--- src/rtl/mixer_scheduler.sv ---
// mixer_scheduler: round-robin arbiter that time-shares one combinational
// mixer among NCH channels. Stage A holds the granted channel's operands
// in front of the mixer. Stage B holds the captured mixer result until the
// downstream modulator accepts it.
//
// Handshake semantics (both sides): a transfer happens on a rising edge
// where the producer's valid/request and the consumer's ready/grant are
// both 1. A producer holds its data stable until that edge. The consumer
// may drop ready/grant at any time.
module mixer_scheduler #(
  parameter int NCH = 4,
  parameter int W   = 20,
  parameter int CW  = 2
) (
  input  logic             clock,
  input  logic             reset_n,
  input  logic             en_i,
  input  logic [NCH-1:0]   req_i,
  input  logic [NCH*W-1:0] sample_i,
  input  logic [NCH*W-1:0] lo_i,
  output logic [NCH-1:0]   gnt_o,
  output logic [W-1:0]     mix_interp_o,
  output logic [W-1:0]     mix_lo_o,
  input  logic [W-1:0]     mix_result_i,
  output logic             res_valid_o,
  output logic [CW-1:0]    res_ch_o,
  output logic [W-1:0]     res_data_o,
  input  logic             res_ready_i,
  output logic             busy_o
);

  // Stage A: operands presented to the mixer
  logic          r_op_valid;
  logic [CW-1:0] r_op_ch;
  logic [W-1:0]  r_op_sample;
  logic [W-1:0]  r_op_lo;
  // Stage B: captured result
  logic          r_res_valid;
  logic [CW-1:0] r_res_ch;
  logic [W-1:0]  r_res_data;
  // Round-robin pointer: channel with highest priority on the next scan
  logic [CW-1:0] r_ptr;

  logic          w_b_free;
  logic          w_a_adv;
  logic          w_a_load;
  logic          w_grant;
  logic [CW-1:0] w_gnt_ch;
  logic [CW:0]   w_idx;
  logic [NCH-1:0] w_gnt;
  logic [CW-1:0] w_ptr_nxt;

  assign w_b_free = !r_res_valid || res_ready_i;
  assign w_a_adv  = r_op_valid && w_b_free;
  assign w_a_load = !r_op_valid || w_a_adv;

  // Scan requests starting at r_ptr, wrapping modulo NCH; first hit wins.
  // Gated by reset_n so no grant is ever shown while reset is held.
  always_comb begin
    w_grant  = 1'b0;
    w_gnt_ch = '0;
    w_idx    = '0;
    w_gnt    = '0;
    if (reset_n && en_i && w_a_load) begin
      for (int i = 0; i < NCH; i++) begin
        w_idx = {1'b0, r_ptr} + (CW+1)'(i);
        if (w_idx >= (CW+1)'(NCH)) w_idx = w_idx - (CW+1)'(NCH);
        if (!w_grant && req_i[w_idx[CW-1:0]]) begin
          w_grant  = 1'b1;
          w_gnt_ch = w_idx[CW-1:0];
        end
      end
    end
    if (w_grant) w_gnt[w_gnt_ch] = 1'b1;
  end

  // Next pointer: the channel after the one just granted, wrapping at NCH
  always_comb begin
    w_ptr_nxt = w_gnt_ch + 1'b1;
    if (w_gnt_ch == CW'(NCH-1)) w_ptr_nxt = '0;
  end

  // Stage A load/drain and pointer update. Operands are cleared on drain so
  // the mixer sees zero whenever stage A is empty.
  always_ff @(posedge clock) begin
    if (!reset_n) begin
      r_op_valid  <= 1'b0;
      r_op_ch     <= '0;
      r_op_sample <= '0;
      r_op_lo     <= '0;
      r_ptr       <= '0;
    end else if (w_grant) begin
      r_op_valid  <= 1'b1;
      r_op_ch     <= w_gnt_ch;
      r_op_sample <= sample_i[w_gnt_ch*W +: W];
      r_op_lo     <= lo_i[w_gnt_ch*W +: W];
      r_ptr       <= w_ptr_nxt;
    end else if (w_a_adv) begin
      r_op_valid  <= 1'b0;
      r_op_ch     <= '0;
      r_op_sample <= '0;
      r_op_lo     <= '0;
    end
  end

  // Stage B capture on A advance; otherwise clear valid once consumed
  always_ff @(posedge clock) begin
    if (!reset_n) begin
      r_res_valid <= 1'b0;
      r_res_ch    <= '0;
      r_res_data  <= '0;
    end else if (w_a_adv) begin
      r_res_valid <= 1'b1;
      r_res_ch    <= r_op_ch;
      r_res_data  <= mix_result_i;
    end else if (r_res_valid && res_ready_i) begin
      r_res_valid <= 1'b0;
    end
  end

  assign gnt_o        = w_gnt;
  assign mix_interp_o = r_op_sample;
  assign mix_lo_o     = r_op_lo;
  assign res_valid_o  = r_res_valid;
  assign res_ch_o     = r_res_ch;
  assign res_data_o   = r_res_data;
  assign busy_o       = r_op_valid || r_res_valid;

endmodule

--- config.mk ---
export PLATFORM = asap7
export DESIGN_NAME = mixer_scheduler
export DESIGN_NICKNAME = d
export VERILOG_FILES = /design/src/rtl/mixer_scheduler.sv
export SDC_FILE = /design/constraint.sdc
export NUM_CORES = 1
export LEC_CHECK = 0
export BUFFER_PORTS_ARGS = -buffer_cell BUFx4_ASAP7_75t_R
export CAP_MARGIN = 20
export CORE_UTILIZATION = 40
export CORNER = BC
export CTS_CLUSTER_DIAMETER = 15
export DETAILED_ROUTE_END_ITERATION = 8
export GPL_TIMING_DRIVEN = 0
export HOLD_SLACK_MARGIN = 12.0
export PLACE_DENSITY = 0.74
export SETUP_SLACK_MARGIN = 15.0
export SYNTH_ARGS = -nofsm -noshare
export SYNTH_HDL_FRONTEND = slang
export SYNTH_SLANG_ARGS = --single-unit
--- constraint.sdc ---
# times in ps, capacitances in fF
create_clock -name clock -period 310 [get_ports clock]
set_clock_uncertainty 10 [all_clocks]
set_input_delay 31 -clock clock [delete_from_list [all_inputs] [get_ports clock]]
set_output_delay 31 -clock clock [all_outputs]
set_load 5 [all_outputs]
## Word level (Yosys, flattened, before mapping)

Index checks and enable logic that the tools add are counted.

- $mul: 1
- Mux-type cells: 42
- Reduce and logical (&&, ||, !) cells: 18
- Add/sub/neg operators: 8
- Shift-type cells: 2
- Order comparisons: 10
- Equality and inequality tests: 1

Operator list:

| kind | number |
|---|---|
| 80-bit by 8-bit indexed part select with 20-bit output | 2 |
| 20-bit 2-to-1 mux | 3 |
| 2-bit 2-to-1 mux | 16 |
| 1-bit 2-to-1 mux | 17 |
| 2-bit by 3-bit less-than comparator with 1-bit output (second input constant) | 5 |
| 3-bit greater-or-equal comparator (second input constant) | 3 |
| 1-bit binary-select mux with 2-bit select | 4 |
| 1-bit logical AND | 8 |
| 2-bit by 1-bit subtractor with 2-bit output (second input constant) | 4 |
| 2-bit by 2-bit adder with 3-bit output (second input constant) | 2 |
| 1-bit logical NOT | 5 |
| 2-bit by 3-bit multiplier with 5-bit output (second input constant) | 1 |
| 4-bit 2-to-1 mux | 1 |
| 2-bit nonzero test | 2 |
| 2-bit by 1-bit adder with 3-bit output (second input constant) | 1 |
| 2-bit by 3-bit greater-or-equal comparator with 1-bit output (second input constant) | 1 |
| 1-bit logical OR | 3 |
| 2-bit by 1-bit adder with 2-bit output (second input constant) | 1 |
| 1-bit demux with 2-bit select | 1 |
| 2-bit == test (second input constant) | 1 |
| 2-bit by 1-bit greater-or-equal comparator with 1-bit output (second input constant) | 1 |

- Flip-flop bits (word level): 68
- Output and inout port bits: 68

## Longest topological paths before layout

Gate-level depths: netlist of run 1.

- Depth after elaboration: 27
- Mapped depth: 9
- Depth with buffers taken out: 6

## Worst setup path after synthesis of run 1

OpenSTA, ideal clock, no wires.

- Path type: register to register
- From: register r_op_valid
- To: register r_op_sample[0], in the netlist mix_interp_o[0]
- Path buffers: 2
- Cell stages (with the launch flop): 9
- Slack: 89.4 ps
- Data required time: 284.6 ps
- Clock period less this slack: 220.6 ps
- Library setup time: 15.4 ps
- Arrival: 195.2 ps
- Path through: DFFHQNx1 OR3x2 NAND3x2 AO221x1 BUFx3 BUFx6f AO21x1 AO21x1 AO32x1

- Longest elaborated chain between the ends: 7
- Elaborated cells between the ends (all ways): 10

Ends and longest elaborated chain:

| item | line | RTL |
|---|---|---|
| start: declaration | 33 | `logic r_op_valid;` |
| start signal: assignment | 87 | `r_op_valid <= 1'b0;` |
| start signal: assignment | 93 | `r_op_valid <= 1'b1;` |
| start signal: assignment | 99 | `r_op_valid <= 1'b0;` |
| 1-bit logical NOT or 1-bit logical AND (tied branches) | 55, 54 |  |
| 1-bit logical OR | 55 | `assign w_a_load = !r_op_valid \|\| w_a_adv;` |
| 1-bit logical AND | 64 | `if (reset_n && en_i && w_a_load) begin` |
| 2-bit 2-to-1 mux | 64 |  |
| 2-bit by 3-bit multiplier with 5-bit output | 95 | `r_op_sample <= sample_i[w_gnt_ch*W +: W];` |
| 80-bit by 8-bit indexed part select with 20-bit output | 95 |  |
| 20-bit 2-to-1 mux | 92 | `end else if (w_grant) begin` |
| end signal: assignment | 95 |  |
| end: declaration | 35 | `logic [W-1:0] r_op_sample;` |

Several ways; a longest one is shown, not always the timed one.
A chain may end at the register's enable or synchronous reset.

## Worst setup path after layout of run 1

- From: register r_op_valid
- To: output port gnt_o[3]

- Longest elaborated chain between the ends: 9
- Elaborated cells between the ends (all ways): 12

Ends and longest elaborated chain:

| item | line | RTL |
|---|---|---|
| 1-bit logical NOT or 1-bit logical AND (tied branches) | 55, 54 |  |
| 1-bit logical OR * | 55 |  |
| 1-bit logical AND * | 64 |  |
| 2-bit 2-to-1 mux | 64 |  |
| 2-bit by 3-bit less-than comparator with 1-bit output (not written as such) or 2-bit by 1-bit greater-or-equal comparator with 1-bit output (tied branches) | 74 | `if (w_grant) w_gnt[w_gnt_ch] = 1'b1;` |
| 1-bit logical AND (not written as such) | 74 |  |
| 1-bit 2-to-1 mux (not written as such) | 74 |  |
| 1-bit demux with 2-bit select | 74 |  |
| 4-bit 2-to-1 mux * | 74 |  |
| end: declaration | 21 | `output logic [NCH-1:0] gnt_o,` |

Mark *: on every way between the ends. The rest lies on a longest branch, timed or not.

==> results of run 1 <==
## per-stage QoR
stage | power [W] | utilization (%)
after floorplan | 0.000579 | -
after global placement | 0.000729 | 61.3
after detailed placement | 0.000732 | 61.3
after CTS | 0.00100 | 66.6
after global routing | 0.00103 | 67.5
final | 0.00101 | 67.5
## sequential cells by signal, summed over array words and instances, names as in the netlist
register / flops
res_valid_o: 1
mix_lo_o: 20
r_op_ch: 2
res_ch_o: 2
r_ptr: 2
mix_interp_o: 20
r_op_valid: 1
res_data_o: 20
## routing by layer
metal | track usage [%] | up-vias | part of all wire (%)
M7 | 0 | - | 0
M6 | 0 | 0 | 0
M5 | 4.39 | 0 | 5.0
M4 | 5.62 | 123 | 14
M3 | 22.8 | 510 | 44
M2 | 26.8 | 3074 | 37
M1 | - | 2311 | -
## cells by family (layout without fill, tap and decap cells)
| group | after synthesis | after routing |
|---|---|---|
| compound gates | 179 | 179 |
| simple gates | 89 | 89 |
| buf+inv | 113 | 470 |
| flops | 68 | 68 |
## placed cells by master (no fill, tap or decap), types with 2 or more instances in the layout
master | synthesis | final
NAND2x1 | 5 | 5
BUFx2 | 25 | 109
AND2x2 | 19 | 19
OR3x1 | 39 | 39
NOR2x1 | 2 | 2
AND3x1 | 5 | 5
AOI211x1 | 3 | 3
OA21x2 | 17 | 17
BUFx4 | 0 | 262
DFFHQNx2 | 0 | 3
BUFx3 | 4 | 11
DFFHQNx1 | 68 | 65
AO21x1 | 61 | 61
BUFx12 | 0 | 2
AO32x1 | 41 | 41
OA22x2 | 28 | 28
INVx1 | 74 | 74
OR3x2 | 2 | 2
OA211x2 | 23 | 23
OR2x2 | 15 | 15
BUFx6f | 7 | 7
BUFx4f | 3 | 5
## area by class of cell
class                   instances  share of cell area, %
flip-flops and latches         68                   21.7
plain buffers                  39                   3.87
clock buffers                  15                   1.93
multi-input cells             268                   30.8
repair buffers                342                   35.4
inverters                      74                   3.54
well taps                      86                   2.74
## what timing repair did
action	CTS	global route
gates resized for setup	1	2
hold buffers	74	8
endpoints found under the setup margin	1	4
endpoints found under the hold margin	41	7
pin swaps	0	1
setup buffers	0	7
gates cloned	0	0
## worst max path at each step
stage | endpoint | slack [ps] | from | cells past startpoint
final | gnt_o[3] | 27 | r_op_valid | 7
after global placement | gnt_o[3] | 67 | r_op_valid | 7
after detailed placement | gnt_o[1] | 66 | r_ptr[1] | 7
after CTS | gnt_o[3] | 15 | r_op_valid | 7
after global routing | gnt_o[3] | 18 | r_op_valid | 7
after floorplan | mix_interp_o[0] | 89 | r_op_valid | 8
## worst max-delay path: stages (launching register included)
cell and delay [ps]:
DFFHQNx2 44, OR3x2 32, NAND3x2 22, AO221x1 22, BUFx3 21, BUFx6f 19
NOR2x1 8, BUFx4 23
## power by group
| group | switching (W) | internal (W) | total [W] | leakage (nW) |
|---|---|---|---|---|
| sequential | 0.00000849 | 0.000367 | 0.000376 | 11.2 |
| combinational | 0.000161 | 0.000219 | 0.000380 | 48.3 |
| clock | 0.000116 | 0.000136 | 0.000252 | 1.40 |
| total | 0.000286 | 0.000722 | 0.00101 | 60.9 |
==> key figures, run 1 <==
Min path
  • HP Start: mix_result_i[13]
  • Hold EP: res_data_o[13]
  • Hold Path Depth: 3
  • Min-delay worst type: input port to flop

Die
  • Num rows: 43
  • Total Die Area: 188 sq um
  • I/O pin count: 256
  • Die height: 13.7 um
  • Initial Util: 40.4%
  • Die X: 13.7 um
  • Core Area: 135 sq um

Setup path
  • Crit path launch type: flop
  • Reg-to-Reg End: mix_lo_o[3]
  • Worst r2r src: r_ptr[1]
  • WP data arrival: 242 ps
  • Crit. End Element: output pin
  • Max FO, Critical Path: 10
  • Required time of the critical path: 269 ps
  • Worst Reg-to-Reg Cells: 9
  • Critical path class: flop to output pin
  • Reg2Reg Setup Slack: 63 ps

Logic synthesis
  • Post-synth top area share: 36.2%
  • Distinct cells, synth: 27
  • Main combinational cell family by area after synthesis: compound AO/OA/AOI/OAI gates
  • Commonest cells post-synth: INVx1, DFFHQNx1, AO21x1
  • Async SR Flop Fraction: 0%
  • Top-count cell post-synth: INVx1
  • Synthesized area: 54.7 sq um
  • XOR/XNOR Fraction of Synth Area: 0%
  • Post-synthesis sequential area ratio: 36.2%
  • Largest area contributor in the netlist: DFFHQNx1
  • Ys Warns: 1
  • Prevailing post-synth register cell: DFFHQNx1
  • Mapped Avg Cell Area: 0.122 sq um
  • Post-Syn Instances: 449
  • Compound-Gate Fraction of Synth Area: 36.7%
  • Synthesized Nets: 637
  • Synth Register Bits: 68
  • Top post-synthesis cells by area: DFFHQNx1, AO21x1, AO32x1, OA22x2, OR3x1
  • Post-synthesis simple-gate area fraction: 14.7%
  • Adder-cell share of the synthesized area: 0%

Layout
  • Footprint of the multi-input gates: 28.1 sq um
  • Seq. cell area: 19.9 sq um
  • Ant. Diodes: 0
  • Non-filler cells, final: 892
  • Layout fillers: 726
  • Area Growth Syn to Fin: 67.1%
  • Design area: 91.5 sq um
  • Layout cell share with drive strength beyond 1: 62.7%
  • Nets@finish: 990

Drt
  • DRC Markers: 0
  • Final WL: 1920 um
  • Vias: 6,018
  • Antenna viol nets, final: 0
  • M3 wire len: 841 um
  • M2 Routed Length: 714 um
  • Via/cell ratio: 6.75
  • Routed wl M4: 265 um
  • DRT Pass-1 Iters: 4
  • Iteration-0 DRC count of the detailed router: 133
  • Wire per inst: 2.15 um

Clock network
  • TritonCTS buffer count: 9
  • Total clock sinks: 68
  • Root buf cell: BUFx4
  • H-tree depth: 3
  • TritonCTS clock tree: done
  • Maximum clock path buffer count: 2
  • Clk pin slew, worst setup/hold paths: 16 ps
  • Clock latency on the worst-skew pair: 46 ps

Timing
  • Count of pins over their slew limit: 0
  • Final hold vios: 0
  • Max frequency: 3530 MHz
  • Worst hold slack: 14.0 ps
  • Final setup viols: 0
  • Slew of the pin with the lowest slew margin: 44.2 ps
  • Slew Limit Headroom: 86.2%
  • RSZ-0062 raised after global routing: false
  • Period utilization: 91.4%
  • Total Neg Setup Slack: 0 ps
  • Fin worst setup slack: 26.6 ps
  • Post-layout min period: 283 ps

Power and ir drop
  • Pwr/cell area: 11,000 nW/um^2
  • Max IR drop VDD: 4.02 mV
  • Leakage: 60.9 nW

Placement
  • Detail Placement HPWL: 1510 um
  • Dpl cell area: 83.1 sq um
  • Pre-CTS WS: 65.7 ps
  • DP Cell Count: 788
  • GP Congestion: 0.604
  • Port bufs: 253

Run status
  • Status: finished clean

Global routing
  • Gr ovfl total: 0
  • Largest net degree at the start of global routing: 11
  • Global-route wire length before repair: 2930 um
  • Vias in the first global route: 5,785
  • Gr usage total: 12.1%

Job
  • Maxcap violations: 0
Note: power is estimated with default switching activity, not from simulation.
==> run 2: changes to the inputs <==
--- a/config.mk
+++ b/config.mk
@@ -14,6 +14,7 @@
 export GPL_TIMING_DRIVEN = 0
 export HOLD_SLACK_MARGIN = 12.0
 export PLACE_DENSITY = 0.74
+export RECOVER_POWER = 50
 export SETUP_SLACK_MARGIN = 15.0
 export SYNTH_ARGS = -nofsm -noshare
 export SYNTH_HDL_FRONTEND = slang
==> run 2 against run 1 <==
Via count down 0.18%. Combinational power barely moved. Hold slack about the same. Final area is essentially flat. Global-route usage stayed put. Fmax down 1.6%. Highest routed layer unchanged.
==> key figures, run 2 (synthesis results as in run 1) <==
Layout
  • Area Growth Syn to Fin: 67.0% (was 67.1%)
  • Fin util: 67.5% (about the same)
  • Layout fillers: 728 (was 726)
  • Most common cell after layout, fill and taps aside: BUFx4 (unchanged)
  • Most frequent cells in the layout: BUFx4, BUFx2, INVx1, DFFHQNx1, AO21x1 (unchanged)
  • Ant. Diodes: 0 (unchanged)
  • Non-filler cells, final: 892 (unchanged)
  • Layout cell share with drive strength beyond 1: 62.5% (was 62.7%)
  • Footprint of the multi-input gates: 28.1 sq um (about the same)
  • Nets@finish: 990 (unchanged)
  • Seq. cell area: 19.9 sq um (unchanged)

Drt
  • Wire per inst: 2.15 um (about the same)
  • Antenna viol nets, final: 0 (unchanged)
  • Vias: 6,007 (was 6,018)
  • Iteration-0 DRC count of the detailed router: 133 (unchanged)
  • DRC Markers: 0 (unchanged)
  • Via/cell ratio: 6.73 (was 6.75)
  • Final WL: 1920 um (about the same)
  • DRT Pass-1 Iters: 4 (unchanged)

Clock network
  • Total clock sinks: 68 (unchanged)
  • H-tree depth: 3 (unchanged)
  • Maximum clock path buffer count: 2 (unchanged)
  • Clk pin slew, worst setup/hold paths: 16 ps (about the same)
  • TritonCTS buffer count: 9 (unchanged)
  • Clock latency on the worst-skew pair: 46 ps (about the same)
  • Root buf cell: BUFx4 (unchanged)
  • TritonCTS clock tree: done (unchanged)

Setup path
  • Reg-to-Reg End: mix_lo_o[3] (unchanged)
  • Crit path launch type: flop (unchanged)
  • WP data arrival: 247 ps (was 242 ps)
  • Reg2Reg Setup Slack: 63 ps (about the same)
  • Worst r2r src: r_ptr[1] (unchanged)
  • Critical path class: flop to output pin (unchanged)
  • Max FO, Critical Path: 10 (unchanged)
  • Worst Reg-to-Reg Cells: 9 (unchanged)
  • Slowest-stage cell, CP: DFFHQNx2 (unchanged)
  • Crit path largest cell delay: 44 ps (about the same)
  • Crit. End Element: output pin (unchanged)
  • CP cell instances: OR3x1, NAND3x2, AO221x1, BUFx3, BUFx6f, NOR2x1, BUFx4 (was OR3x2, NAND3x2, AO221x1, BUFx3, BUFx6f, NOR2x1, BUFx4)
  • Required time of the critical path: 269 ps (about the same)

Timing
  • Max frequency: 3470 MHz (was 3530 MHz)
  • Total Neg Setup Slack: 0 ps (unchanged)
  • Slew of the pin with the lowest slew margin: 44.2 ps (unchanged)
  • Fin worst setup slack: 21.9 ps (was 26.6 ps)
  • Final setup viols: 0 (unchanged)
  • Final hold vios: 0 (unchanged)
  • RSZ-0062 raised after global routing: false (unchanged)
  • Period utilization: 92.9% (was 91.4%)
  • Slew Limit Headroom: 86.2% (unchanged)
  • Post-layout min period: 288 ps (was 283 ps)
  • Count of pins over their slew limit: 0 (unchanged)

Min path
  • Hold EP: res_data_o[13] (unchanged)
  • HP Start: mix_result_i[13] (unchanged)
  • Hold Path Depth: 3 (unchanged)
  • Min-delay worst type: input port to flop (unchanged)

Global routing
  • Gr ovfl total: 0 (unchanged)
  • Vias in the first global route: 5,785 (unchanged)
  • Largest net degree at the start of global routing: 11 (unchanged)
  • Global-route wire length before repair: 2930 um (unchanged)
  • Gr usage total: 12.1% (unchanged)

Placement
  • GP Congestion: 0.604 (unchanged)
  • DP Cell Count: 788 (unchanged)
  • Port bufs: 253 (unchanged)
  • Pre-CTS WS: 65.7 ps (unchanged)
  • Detail Placement HPWL: 1510 um (unchanged)

Run status
  • Status: finished clean (unchanged)

Die
  • I/O pin count: 256 (unchanged)
  • Die X: 13.7 um (unchanged)
  • Die height: 13.7 um (unchanged)
  • Initial Util: 40.4% (unchanged)
  • Num rows: 43 (unchanged)
  • Total Die Area: 188 sq um (unchanged)
  • Core Area: 135 sq um (unchanged)

Power and ir drop
  • Leakage: 60.7 nW (was 60.9 nW)
  • Pwr/cell area: 11,000 nW/um^2 (about the same)
  • Max IR drop VDD: 4.02 mV (about the same)

Job
  • Maxcap violations: 0 (unchanged)
[run 2: worst max-delay path by stage]
stage                     startpoint               to  slack [ps]  depth (start not counted)
after floorplan           r_op_valid  mix_interp_o[0]          89                          8
after global placement    r_op_valid         gnt_o[3]          67                          7
after detailed placement    r_ptr[1]         gnt_o[1]          66                          7
after CTS                 r_op_valid         gnt_o[3]          15                          7
after global routing      r_op_valid         gnt_o[3]          13                          7
final                     r_op_valid         gnt_o[3]          22                          7
[run 2: worst max-delay path: cells and delay by family (launching register included)]
kind	cells	cell delay [ps]
buf+inv	3	64
compound gates	1	22
flops	1	44
simple gates	3	66
[run 2: repair_timing]
action | in CTS | in global routing
endpoints found under the hold margin | 41 | 7
pin swaps | 0 | 1
hold buffers | 74 | 8
setup endpoints to repair | 1 | 4
setup buffers | 0 | 7
gates resized for setup | 1 | 2
[run 2: metal layers]
layer	global-route usage [%]	routed length, um
M2	26.8	715
M3	22.8	844
M4	5.62	262
M5	4.39	96
M6	0	0
M7	0	0
[run 2: layout make-up]
class	count	area share, %
multi-input cells	268	30.8
well taps	86	2.74
inverters	74	3.54
plain buffers	39	3.87
clock buffers	15	1.93
repair buffers	342	35.4
flip-flops and latches	68	21.7
[run 2: report_power, final]
group          internal, W  switching (W)
registers         0.000367     0.00000847
logic             0.000219       0.000161
clock network     0.000136       0.000116
total             0.000722       0.000286
[run 2: through the flow]
step	power, W	hold WS [ps]	cell area, sq um
final	0.00101	14.0	91.4
after global routing	0.00103	12.1	91.4
after CTS	0.00100	12.0	90.3
after detailed placement	0.000732	33.3	83.1
after global placement	0.000729	33.0	83.1
after floorplan	0.000579	34.1	54.7
==> run 3: changes to the inputs <==
--- a/config.mk
+++ b/config.mk
@@ -5,15 +5,17 @@
 export SDC_FILE = /design/constraint.sdc
 export NUM_CORES = 1
 export LEC_CHECK = 0
+export ABC_AREA = 1
 export BUFFER_PORTS_ARGS = -buffer_cell BUFx4_ASAP7_75t_R
 export CAP_MARGIN = 20
+export CORE_ASPECT_RATIO = 1.5
 export CORE_UTILIZATION = 40
 export CORNER = BC
 export CTS_CLUSTER_DIAMETER = 15
 export DETAILED_ROUTE_END_ITERATION = 8
 export GPL_TIMING_DRIVEN = 0
 export HOLD_SLACK_MARGIN = 12.0
-export PLACE_DENSITY = 0.74
+export PLACE_DENSITY = 0.67
 export RECOVER_POWER = 50
 export SETUP_SLACK_MARGIN = 15.0
 export SYNTH_ARGS = -nofsm -noshare
==> run 3 against run 2 <==
The flow now finishes with violations (setup timing). Die area increased by 58%. Total power grew 48%. Sequential power is 2% lower. Hold slack improved by 0.54 ps. Via count grew 37%. Fmax decreased by 8.0%. Sequential share of layout area shrank 7.8 points. Global-route usage down 0.98 points. Final area is 56% higher. Critical endpoint is now gnt_o[0].
==> key figures, run 3 <==
Global routing
  • Gr ovfl total: 0 (unchanged)
  • Largest net degree at the start of global routing: 14 (was 11)
  • Vias in the first global route: 8,448 (was 5,785)
  • Gr usage total: 11.2% (was 12.1%)
  • Global-route wire length before repair: 4210 um (was 2930 um)

Clock network
  • TritonCTS clock tree: done (unchanged)
  • Maximum clock path buffer count: 2 (unchanged)
  • H-tree depth: 3 (unchanged)
  • Root buf cell: BUFx4 (unchanged)
  • Clk pin slew, worst setup/hold paths: 20 ps (was 16 ps)
  • TritonCTS buffer count: 9 (unchanged)
  • Clock latency on the worst-skew pair: 49 ps (was 46 ps)
  • Total clock sinks: 68 (unchanged)

Setup path
  • Max FO, Critical Path: 5 (was 10)
  • Bufs and invs on worst path: 6 (was 3)
  • CP delay by family, top: buffers and inverters (was simple AND/OR/NAND/NOR gates)
  • Crit path largest cell delay: 41 ps (was 44 ps)
  • Most frequent CP cell: BUFx6f
  • Crit. End Element: output pin (unchanged)
  • Slowest-stage cell, CP: DFFHQNx1 (was DFFHQNx2)
  • Crit path launch type: flop (unchanged)
  • Required time of the critical path: 269 ps (about the same)
  • Critical path class: flop to output pin (unchanged)
  • WP data arrival: 272 ps (was 247 ps)
  • CP cell instances: BUFx6f, BUFx12f, BUFx3, NOR2x1, OAI21x1, AOI21x1, NAND2x1, NAND2x1, OAI21x1, BUFx6f, BUFx12f, AND3x1, BUFx6f (was OR3x1, NAND3x2, AO221x1, BUFx3, BUFx6f, NOR2x1, BUFx4)

Logic synthesis
  • Post-synth top area share: 21.6% (was 36.2%)
  • Largest area contributor in the netlist: DFFHQNx1 (unchanged)
  • Mapped Avg Cell Area: 0.131 sq um (was 0.122 sq um)
  • Distinct cells, synth: 27 (unchanged)
  • Top-count cell post-synth: AOI21x1 (was INVx1)
  • Post-synthesis sequential area ratio: 21.6% (was 36.2%)
  • Top post-synthesis cells by area: DFFHQNx1, AOI21x1, OAI21x1, NAND3x1, BUFx12f (was DFFHQNx1, AO21x1, AO32x1, OA22x2, OR3x1)
  • Ys Warns: 1 (unchanged)
  • Synthesized Nets: 891 (was 637)
  • Synth Register Bits: 68 (unchanged)
  • Async SR Flop Fraction: 0% (unchanged)
  • Prevailing post-synth register cell: DFFHQNx1 (unchanged)
  • Synthesized area: 91.9 sq um (was 54.7 sq um)
  • Commonest cells post-synth: AOI21x1, OAI21x1, NAND3x1 (was INVx1, DFFHQNx1, AO21x1)
  • Post-Syn Instances: 703 (was 449)

Die
  • Die X: 14.4 um (was 13.7 um)
  • Num rows: 68 (was 43)
  • I/O pin count: 256 (unchanged)
  • Die height: 20.6 um (was 13.7 um)
  • Total Die Area: 296 sq um (was 188 sq um)
  • Initial Util: 40.7% (was 40.4%)
  • Core Area: 226 sq um (was 135 sq um)

Timing
  • Total Neg Setup Slack: -3.03 ps (was 0 ps)
  • Final setup viols: 1 (was 0)
  • Period utilization: 101% (was 92.9%)
  • Final hold vios: 0 (unchanged)
  • Slew Limit Headroom: 84.2% (was 86.2%)
  • Count of pins over their slew limit: 0 (unchanged)
  • Post-layout min period: 313 ps (was 288 ps)
  • Slew of the pin with the lowest slew margin: 50.4 ps (was 44.2 ps)
  • Fin worst setup slack: -3.03 ps (was 21.9 ps)
  • Max frequency: 3190 MHz (was 3470 MHz)
  • RSZ-0062 raised after global routing: true (was false)

Drt
  • DRC Markers: 0 (unchanged)
  • Via/cell ratio: 6.07 (was 6.73)
  • Antenna viol nets, final: 0 (unchanged)
  • Iteration-0 DRC count of the detailed router: 101 (was 133)
  • DRT Pass-1 Iters: 5 (was 4)
  • Vias: 8,237 (was 6,007)
  • Final WL: 2660 um (was 1920 um)
  • M2 Routed Length: 886 um (was 715 um)
  • M3 wire len: 1390 um (was 844 um)
  • Routed wl M4: 186 um (was 262 um)
  • Wire per inst: 1.96 um (was 2.15 um)

Power and ir drop
  • Logic gate share of total power: 59.3% (was 37.7%)
  • Reg power frac: 24.7% (was 37.3%)
  • Clock share of power: 16.0% (was 25.0%)
  • Max IR drop VDD: 2.69 mV (was 4.02 mV)
  • Pwr/cell area: 10,500 nW/um^2 (was 11,000 nW/um^2)
  • Leakage: 94.0 nW (was 60.7 nW)
  • Internal Dissipation: 0.000869 W (was 0.000722 W)
  • Sw Share: 41.9% (was 28.3%)
  • Sw Pwr: 0.000626 W (was 0.000286 W)

Run status
  • Status: complete, but fails checks (was finished clean)
  • Failing checks: setup timing

Placement
  • Dpl cell area: 122 sq um (was 83.1 sq um)
  • Detail Placement HPWL: 2020 um (was 1510 um)
  • GP Congestion: 0.591 (was 0.604)
  • Port bufs: 254 (was 253)
  • DP Cell Count: 1,093 (was 788)

Layout
  • Layout cell share with drive strength beyond 1: 53.5% (was 62.5%)
  • Area Growth Syn to Fin: 55.3% (was 67.0%)
  • Ant. Diodes: 0 (unchanged)
  • Most common cell after layout, fill and taps aside: BUFx4 (unchanged)
  • Nets@finish: 1,403 (was 990)
  • Most frequent cells in the layout: BUFx4, BUFx2, AOI21x1, OAI21x1, NAND3x1 (was BUFx4, BUFx2, INVx1, DFFHQNx1, AO21x1)
  • Non-filler cells, final: 1,356 (was 892)
  • Design area: 143 sq um (was 91.4 sq um)

Min path
  • Min-delay worst type: input port to flop (unchanged)

Job
  • Maxcap violations: 0 (unchanged)
## run 3: repair_timing
action | 4_1_cts | 5_1_grt
setup buffers | 25 | 2
hold buffers | 216 | 2
gates cloned | 1 | 1
resized for setup | 17 | 8
hold endpoints to repair | 63 | 2
pin swaps | 17 | 15
setup endpoints to repair | 4 | 40
## run 3: per-stage QoR
step	hold WS (ps)	total power, W	util (%)	worst slack (ps)
6_report	14.6	0.00149	63.2	-3.03
5_1_grt	12.1	0.00154	63.2	-14.3
4_1_cts	12.0	0.00149	62.8	-8.19
3_5_place_dp	28.2	0.00117	53.9	13.6
3_3_place_gp	28.6	0.00117	53.9	14.2
2_1_floorplan	26.5	0.000978	-	41.1
## run 3: worst register-to-register path, delay by kind of cell, from the launching register on
family	cells	stage delay, ps
buffers and inverters	6	104
AOI/OAI and AO/OA	6	77
DFF	1	41
xor gates and xnor gates	1	30
and+or+nand+nor	2	20
## run 3: worst paths after layout
| kind | cells after the start | from | end | slack (ps) |
|---|---|---|---|---|
| worst min-delay path | 4 | mix_result_i[16] | res_data_o[16] | 15 |
| worst max-delay path | 13 | r_ptr[0] | gnt_o[0] | -3 |
| worst min register to register | 1 | r_op_ch[1] | res_ch_o[1] | 26 |
| worst max register to register | 15 | r_ptr[0] | mix_interp_o[13] | 17 |
## run 3: layout make-up
class | count | area, sq um
Fill cell | 1180 | 83.3
Multi-Input combinational cell | 488 | 57.9
Timing Repair Buffer | 501 | 44.8
Sequential cell | 68 | 19.8
Buffer | 68 | 11.2
Tap cell | 136 | 3.97
Inverter | 79 | 3.53
Clock buffer | 10 | 1.04
Clock inverter | 6 | 0.583
## run 3: cell families (layout without fill, tap and decap cells)
kind of cell / Yosys count / after routing / synth area share (%)
XOR/XNOR: 2 / 2 / 0.349
flip-flops: 68 / 68 / 21.6
AO/OA/AOI/OAI: 307 / 307 / 38.4
buffers and inverters: 147 / 664 / 15.8
AND/OR/NAND/NOR: 179 / 179 / 23.9
## run 3: power by group through the flow
stage	Combinational [W]	Sequential (W)	Clock, W
5_1_grt	0.000917	0.000370	0.000254
3_5_place_dp	0.000786	0.000382	0
4_1_cts	0.000880	0.000370	0.000244
6_report	0.000886	0.000369	0.000239
3_3_place_gp	0.000784	0.000382	0
2_1_floorplan	0.000596	0.000382	0
## run 3: layer usage
layer  global-route usage [%]  part of all wire (%)
M2                       21.4                    33
M7                          0                     0
M3                       24.2                    52
M6                          0                     0
M5                       5.49                   7.5
M4                       3.00                   7.0
